`src/rtl/io_port_bank.sv`:
```
// rtl/io_port_bank.sv - memory-mapped GPIO port bank with 2-flop input synchronisers
// Optional edge capture (STAT registers, irq) is built when IO_PORT_IRQ_EN is defined.
module io_port_bank #(
    parameter int N_PORTS = 8,
    parameter int DW      = 8,
    parameter int AW      = 8,
    parameter int BASE    = 0
) (
    input  logic                  clk,
    input  logic                  rst_n,
    input  logic [AW-1:0]         addr,
    input  logic                  RE,
    input  logic                  WE,
    input  logic [DW-1:0]         Din,
    output logic [DW-1:0]         Dout,
    output logic                  rd_valid,
    output logic                  io_read,
    output logic                  io_write,
    input  logic [N_PORTS*DW-1:0] pins_i,
    output logic [N_PORTS*DW-1:0] pins_o,
    output logic [N_PORTS*DW-1:0] pins_oe,
    output logic                  irq
);

`ifdef IO_PORT_IRQ_EN
    localparam int N_BANKS = 3;
`else
    localparam int N_BANKS = 2;
`endif
    localparam int            MAP_SIZE = N_BANKS * N_PORTS;
    localparam logic [AW-1:0] BASE_A   = AW'(BASE);

    logic [N_PORTS*DW-1:0] data_out_q, data_out_d;
    logic [N_PORTS*DW-1:0] dir_q, dir_d;
    logic [N_PORTS*DW-1:0] sync1_q, sync1_d;
    logic [N_PORTS*DW-1:0] sync2_q, sync2_d;
    logic [DW-1:0]         dout_q, dout_d;
    logic                  rd_valid_q, rd_valid_d;
`ifdef IO_PORT_IRQ_EN
    logic [N_PORTS*DW-1:0] prev_q, prev_d;
    logic [N_PORTS*DW-1:0] stat_q, stat_d;
    logic                  irq_q, irq_d;
`endif

    logic [AW:0]   diff;
    logic [31:0]   off_w;
    logic          hit;
    logic [DW-1:0] rd_data;

    // One extra bit on the subtraction catches addresses below BASE without wrap aliasing.
    always_comb begin
        diff  = {1'b0, addr} - {1'b0, BASE_A};
        off_w = 32'(diff[AW-1:0]);
        hit   = !diff[AW] && (off_w < 32'(MAP_SIZE));
    end

    assign io_read  = RE && hit;
    assign io_write = WE && hit;

    always_comb begin
        rd_data    = '0;
        data_out_d = data_out_q;
        dir_d      = dir_q;
        sync1_d    = pins_i;
        sync2_d    = sync1_q;
`ifdef IO_PORT_IRQ_EN
        prev_d     = sync2_q;
        stat_d     = stat_q;
`endif
        for (int k = 0; k < N_PORTS; k++) begin
            if (hit && off_w == 32'(k)) begin
                rd_data = (dir_q[k*DW +: DW] & data_out_q[k*DW +: DW])
                        | (~dir_q[k*DW +: DW] & sync2_q[k*DW +: DW]);
                if (WE)
                    data_out_d[k*DW +: DW] = Din;
            end
            if (hit && off_w == 32'(N_PORTS + k)) begin
                rd_data = dir_q[k*DW +: DW];
                if (WE)
                    dir_d[k*DW +: DW] = Din;
            end
`ifdef IO_PORT_IRQ_EN
            if (hit && off_w == 32'(2*N_PORTS + k)) begin
                rd_data = stat_q[k*DW +: DW];
                if (WE)
                    stat_d[k*DW +: DW] = stat_q[k*DW +: DW] & ~Din;
            end
`endif
        end
`ifdef IO_PORT_IRQ_EN
        // Rising edges on input-direction bits are OR'd in last so they win over a clear.
        stat_d = stat_d | (sync2_q & ~prev_q & ~dir_q);
        irq_d  = |stat_d;
`endif
        rd_valid_d = RE;
        dout_d     = RE ? rd_data : dout_q;
    end

    always_ff @(posedge clk or negedge rst_n) begin
        if (!rst_n) begin
            data_out_q <= '0;
            dir_q      <= '0;
            sync1_q    <= '0;
            sync2_q    <= '0;
            dout_q     <= '0;
            rd_valid_q <= 1'b0;
`ifdef IO_PORT_IRQ_EN
            prev_q     <= '0;
            stat_q     <= '0;
            irq_q      <= 1'b0;
`endif
        end else begin
            data_out_q <= data_out_d;
            dir_q      <= dir_d;
            sync1_q    <= sync1_d;
            sync2_q    <= sync2_d;
            dout_q     <= dout_d;
            rd_valid_q <= rd_valid_d;
`ifdef IO_PORT_IRQ_EN
            prev_q     <= prev_d;
            stat_q     <= stat_d;
            irq_q      <= irq_d;
`endif
        end
    end

    assign Dout     = dout_q;
    assign rd_valid = rd_valid_q;
    assign pins_o   = data_out_q;
    assign pins_oe  = dir_q;
`ifdef IO_PORT_IRQ_EN
    assign irq = irq_q;
`else
    assign irq = 1'b0;
`endif

endmodule
```
`config.mk`:
```
export PLATFORM = ihp-sg13g2
export DESIGN_NAME = io_port_bank
export DESIGN_NICKNAME = d
export VERILOG_FILES = /design/src/rtl/io_port_bank.sv
export SDC_FILE = /design/constraint.sdc
export NUM_CORES = 1
export LEC_CHECK = 0
export BUFFER_PORTS_ARGS = -buffer_cell sg13g2_buf_2
export CAP_MARGIN = 20
export CORE_MARGIN = 22
export CORE_UTILIZATION = 47
export CTS_CLUSTER_DIAMETER = 150
export DETAILED_ROUTE_END_ITERATION = 6
export GPL_TIMING_DRIVEN = 0
export PLACE_DENSITY = 0.72
export REMOVE_ABC_BUFFERS = 1
export SLEW_MARGIN = 15
export SYNTH_ARGS = -nofsm -noshare
export SYNTH_HDL_FRONTEND = slang
export SYNTH_SLANG_ARGS = --single-unit
```
`constraint.sdc`:
```
create_clock -name clk -period 2.69 [get_ports clk]
set_input_delay 0.1345 -clock clk [delete_from_list [all_inputs] [get_ports clk]]
set_output_delay 0.1345 -clock clk [all_outputs]
set_load 0.02 [all_outputs]
```
; Word level (Yosys, flattened, before mapping)
; Cells that the tools add are included.
[totals]
reg_bits = 265
input_bits = 84
output_inout_bits = 140
elab_cells = 119
[classes]
order_cmp = 1
n_eq_ne = 15
n_mux = 16
bitwise = 32
n_reduce_logical = 35
[ops]
columns = operator, count
row1 = bitwise AND 8 bit, 16
row2 = 2-to-1 mux 8 bit, 16
row3 = "equality test 8 x 4 -> 1 bit, second input constant", 8
row4 = NOT 8 bit, 8
row5 = bitwise OR 8 bit, 8
row6 = "equality test 8 x 3 -> 1 bit, second input constant", 4
row7 = logical NOT 32 bit, 1
row8 = AND reduction 2 bit, 16
row9 = logical AND 1 bit, 18
row10 = "equality test 8 x 2 -> 1 bit, second input constant", 2
row11 = "equality test 8 x 1 -> 1 bit, second input constant", 1
row12 = "less-than comparator 8 x 5 -> 1 bit, second input constant", 1

; Logic depth before layout (Yosys ltp)
[depth]
word_depth = 19
mapped_depth = 9
depth_no_buf = 6

; Least setup slack after synthesis
; No wires, ideal clock.
[synth_timing]
path_kind = input to register
start = input port addr[6]
end = register dout_q[1] (netlist: Dout[1])
setup_time_ns = 0.123
arrival_time_ns = 0.927
path_slack_ns = 1.640
cell_stages = 8
cell_sequence = nor4_2 buf_8 and2_1 buf_2 buf_8 nand4_1 and4_1 a21oi_1
[synth_via]
elab_chain_cells = 18
[synth_lines]
columns = element, line_no
row1 = from (decl), 11  ; input logic [AW-1:0] addr,
row2 = less-than comparator 8 x 5 -> 1 bit / logical NOT 32 bit (equally long branches), "54, 71"
row3 = logical AND 1 bit, 71  ; if (hit && off_w == 32'(k)) begin
row4 = 2-to-1 mux 8 bit, 71
row5 = 2-to-1 mux 8 bit, 77  ; if (hit && off_w == 32'(N_PORTS + k)) begin
row6 = 2-to-1 mux 8 bit, 71
row7 = 2-to-1 mux 8 bit, 77
row8 = 2-to-1 mux 8 bit, 71
row9 = 2-to-1 mux 8 bit, 77
row10 = (+2 left out), --
row11 = 2-to-1 mux 8 bit, 71
row12 = 2-to-1 mux 8 bit, 77
row13 = 2-to-1 mux 8 bit, 71
row14 = 2-to-1 mux 8 bit, 77
row15 = 2-to-1 mux 8 bit, 71
row16 = 2-to-1 mux 8 bit, 77
row17 = 2-to-1 mux 8 bit, 71
row18 = 2-to-1 mux 8 bit *, 77
row19 = to (signal assigned), 117  ; dout_q <= dout_d;
row20 = to (decl), 37  ; logic [DW-1:0] dout_q, dout_d;
; Mark *: on every way between the ends. The rest lies on a longest branch, timed or not.
; A chain may end at the register's enable or synchronous reset.

; Worst setup path after layout
[layout_timing]
start = input port addr[2]
end = register data_out_q[38] (netlist: pins_o[38])
[layout_via]
elab_chain_cells = 3
[layout_lines]
columns = element, line_no
row1 = less-than comparator 8 x 5 -> 1 bit / equality test 8 x 3 -> 1 bit (equally long branches), "54, 71"
row2 = logical AND 1 bit *, 71
row3 = AND reduction 2 bit (no line) *, --
row4 = to (signal assigned), 113  ; data_out_q <= data_out_d;
row5 = to (decl), 33  ; logic [N_PORTS*DW-1:0] data_out_q, data_out_d;
; Marks and branches as above.

==> qor.csv <==
stage,metric,value,unit
outcome,status,finished clean,
power_and_ir_drop,max-vdd-ir-drop,8370,uV
yosys,syn_avg_cell_area,24.9,um2
yosys,synth_warnings,1,
global_routing,grt_pass1_wl,70400,um
place,place_congestion,0.558,
finish,fillers,1917,
drt,firstDrtPassIters,5,
die,design.die.area,61100,um2
clock_tree,cts_setup_buffers,0,
timing,maxSlewHeadroom,61.4,%
global_routing,grt_overflow,0,
die,tap_cells,0,
finish,layout.nets,1231,
die,die_w,247,um
finish,multi_input_area,5720,um2
timing,clock_skew,0.00781,ns
yosys,synth.ff_latch_count,265,
run,drv_cap,0,
clock_tree,cts_buffers,43,
critical_path,cp_top_family,buffers and inverters,
timing,grt_setup_unrepaired,false,
critical_path,arrival,2.79,ns
timing,setup_viol,0,
clock_tree,cts.sinks,265,
hold_path,hold_class,in2reg,
yosys,synth_top_area_share,67.0,%
timing,tightest_slew,0.968,ns
die,core-area,40600,um2
yosys,ys_types,32,
critical_path,cp.required,2.86,ns
power_and_ir_drop,p_leak,1.21,uW
clock_tree,clockRootBuffer,buf_8,
clock_tree,clockBufferDepth,3,
power_and_ir_drop,power_density,397,nW/um2
timing,hold_viol_final,0,
drt,vias,7542,
finish,area_growth_syn_to_layout,26.8,%
critical_path,cp_slowest_cell,nor2_1,
place,dp.cells,1038,
global_routing,grt_max_degree,9,
clock_tree,cts_tree,done,
timing,drv_fanout,0,
critical_path,critPathLaunchType,input pin,
drt,drc,0,
drt,drt_iter0_drc,392,
global_routing,antenna_found_initial,0,
yosys,synth.top_cells.by_area,"dfrbpq_1 67%, mux2_1 17%, o21ai_1 1.9%",
clock_tree,clk_latency,0.31,ns
drt,drtAntennaViolNets,0,
timing,worst_hold_slack,0.0456,ns
finish,final_cells,1153,
timing,fin_crit_sh,97.4,%
place,hpwl,37100,um
critical_path,cpPeakStageDelay,0.76,ns
critical_path,endpoint_kind,flip-flop,
die,rows,53,
clock_tree,h-tree-depth,3,
die,start_util,47.8,%
clock_tree,cts.clk_slew.worst_paths,0.03,ns
drt,wl_per_cell,43.4,um
finish,layout-drive-gt1-share,24.5,%
place,io_buffers,222,
yosys,synth_seq_area_share,67.0,%
critical_path,crit_fanout,8,
yosys,synth_top_area_cell,dfrbpq_1,
critical_path,worstSetupPathType,in2reg,
finish,antenna_cells,0,
critical_path,path_cells,"buf_2, buf_1, buf_1, inv_2, buf_1, nor2_2, buf_1, nand2_1, nor2_1, mux2_1",
yosys,netlist_area,19400,um2
drt,avgViaCountPerCell,6.54,
timing,post-route-min-period,2.62,ns
critical_path,cp_num_buf_inv,6,
global_routing,grt.total_usage,10.6,%
drt,wl,50000,um
yosys,syn_inst,780,
timing,maxSlewViolCount,0,
die,io-pin-count,224,
die,die_h,247,um
critical_path,crit_path_frequent_cell,buf_1,
finish,register_area,13000,um2
global_routing,grt_pass1_vias,8012,
timing,clock.fmax,382,MHz
-- flip-flops by register name, indices dropped and copies added, names as in the netlist --
| name | cells |
|---|---|
| pins_o | 64 |
| pins_oe | 64 |
| sync1_q | 64 |
| sync2_q | 64 |
| Dout | 8 |
| rd_valid | 1 |
-- kinds of logic after synthesis --
kind of cell | after synthesis | share of synthesized area, %
flops | 265 | 67.0
mux | 180 | 16.8
simple gates | 166 | 7.49
compound gates | 100 | 5.13
buf+inv | 68 | 3.53
other cells | 1 | 0.0374
-- cell usage in the layout (no fill, tap or decap) --
| cell | synthesis | layout |
|---|---|---|
| nand2_2 | 3 | 3 |
| nor4_2 | 1 | 1 |
| nor2b_2 | 1 | 1 |
| a221oi_1 | 6 | 6 |
| mux2_1 | 180 | 180 |
| inv_1 | 7 | 8 |
| buf_8 | 7 | 9 |
| and3_1 | 1 | 1 |
| nand3b_1 | 3 | 3 |
| buf_16 | 0 | 41 |
| buf_2 | 21 | 222 |
| nor3_1 | 2 | 2 |
| buf_1 | 25 | 96 |
| nand4_1 | 4 | 4 |
| and2_2 | 1 | 1 |
| nor2_2 | 3 | 4 |
| nand2b_1 | 13 | 13 |
| tielo | 1 | 1 |
| nor2_1 | 36 | 35 |
| a21o_1 | 2 | 2 |
| inv_2 | 1 | 1 |
| o21ai_1 | 40 | 40 |
| or2_1 | 5 | 5 |
| and4_1 | 1 | 1 |
| nand3_1 | 35 | 35 |
| nor4_1 | 4 | 4 |
| a22oi_1 | 27 | 27 |
| nand2_1 | 29 | 29 |
| nor2b_1 | 13 | 13 |
| dfrbpq_1 | 265 | 265 |
| dlygate4sd3_1 | 0 | 64 |
| and2_1 | 11 | 11 |
| a21oi_1 | 25 | 25 |
-- cell type report --
| type | count | area share, % |
|---|---|---|
| clock buffer | 50 | 8.43 |
| clock inverter | 1 | 0.0221 |
| inverter | 8 | 0.185 |
| multi-input combinational | 446 | 23.3 |
| sequential | 265 | 52.8 |
| tie | 1 | 0.0295 |
| timing repair buffer | 382 | 15.3 |
-- Yosys cell counts, drive strengths merged --
master,number
dfrbpq,265
a22oi,27
a21oi,25
nand2b,13
a221oi,6
a21o,2
and2,12
or2,5
o21ai,40
buf,60
nor4,5
nand2,32
and4,1
nor2,39
and3,1
nand3b,3
inv,8
nor2b,14
nand4,4
nor3,2
nand3,35
tielo,1
mux2,180
-- stage by stage --
step | util, % | worst slack, ns | instance area, um2 | setup TNS, ns | total power (uW)
4_1_cts | 60.6 | 0.178 | 24600 | 0 | 9770
6_report | 60.6 | 0.0694 | 24600 | 0 | 9770
3_3_place_gp | 51.2 | -0.883 | 20800 | -213.47 | 6110
2_1_floorplan | - | 1.06 | 18700 | 0 | 5780
5_1_grt | 60.6 | 0.0176 | 24600 | 0 | 9970
3_5_place_dp | 52.9 | -0.125 | 21500 | -1.52 | 6100
-- worst reg2reg max path, stage by stage (launching register included) --
cell and delay [ns]:
dfrbpq_1 0.21, nand2b_1 0.09, a21oi_1 0.06, o21ai_1 0.13
nand3_1 0.16, a221oi_1 0.20, a21oi_1 0.09
-- path summary, 6_finish.rpt --
kind,startpoint,endpoint,slack (ns),depth (start not counted)
setup / recovery,addr[2],pins_o[38]$_DFFE_PN0P_,0.07,10
hold / removal,Din[1],pins_o[57]$_DFFE_PN0P_,0.05,2
setup reg to reg,pins_oe[58]$_DFFE_PN0P_,Dout[2]$_DFFE_PN0P_,1.63,6
hold reg to reg,sync1_q[46]$_DFF_PN0_,sync2_q[46]$_DFF_PN0_,0.19,0
max in group asynchronous,rst_n,pins_oe[21]$_DFFE_PN0P_,1.37,6
min in group asynchronous,rst_n,sync2_q[57]$_DFF_PN0_,0.43,3
-- power breakdown --
group          internal, uW  total, uW  switching [uW]
combinational           253        552             300
clock                  2450       3650            1200
sequential             5490       5570            75.0
-- metal layers --
layer	GRT usage (%)	wire length [um]	up-vias
Metal5	0	52	-
Metal4	0.790	1860	10
Metal3	17.1	22600	199
Metal2	25.4	25500	3632
Metal1	-	-	3701
-- timing repair --
item                       4_1_cts  5_1_grt
hold buffers                    64        0
hold endpoints to repair        64        0
resized for setup                0        1
setup endpoints to repair        0        8
Power figures use the tool's default switching activity.
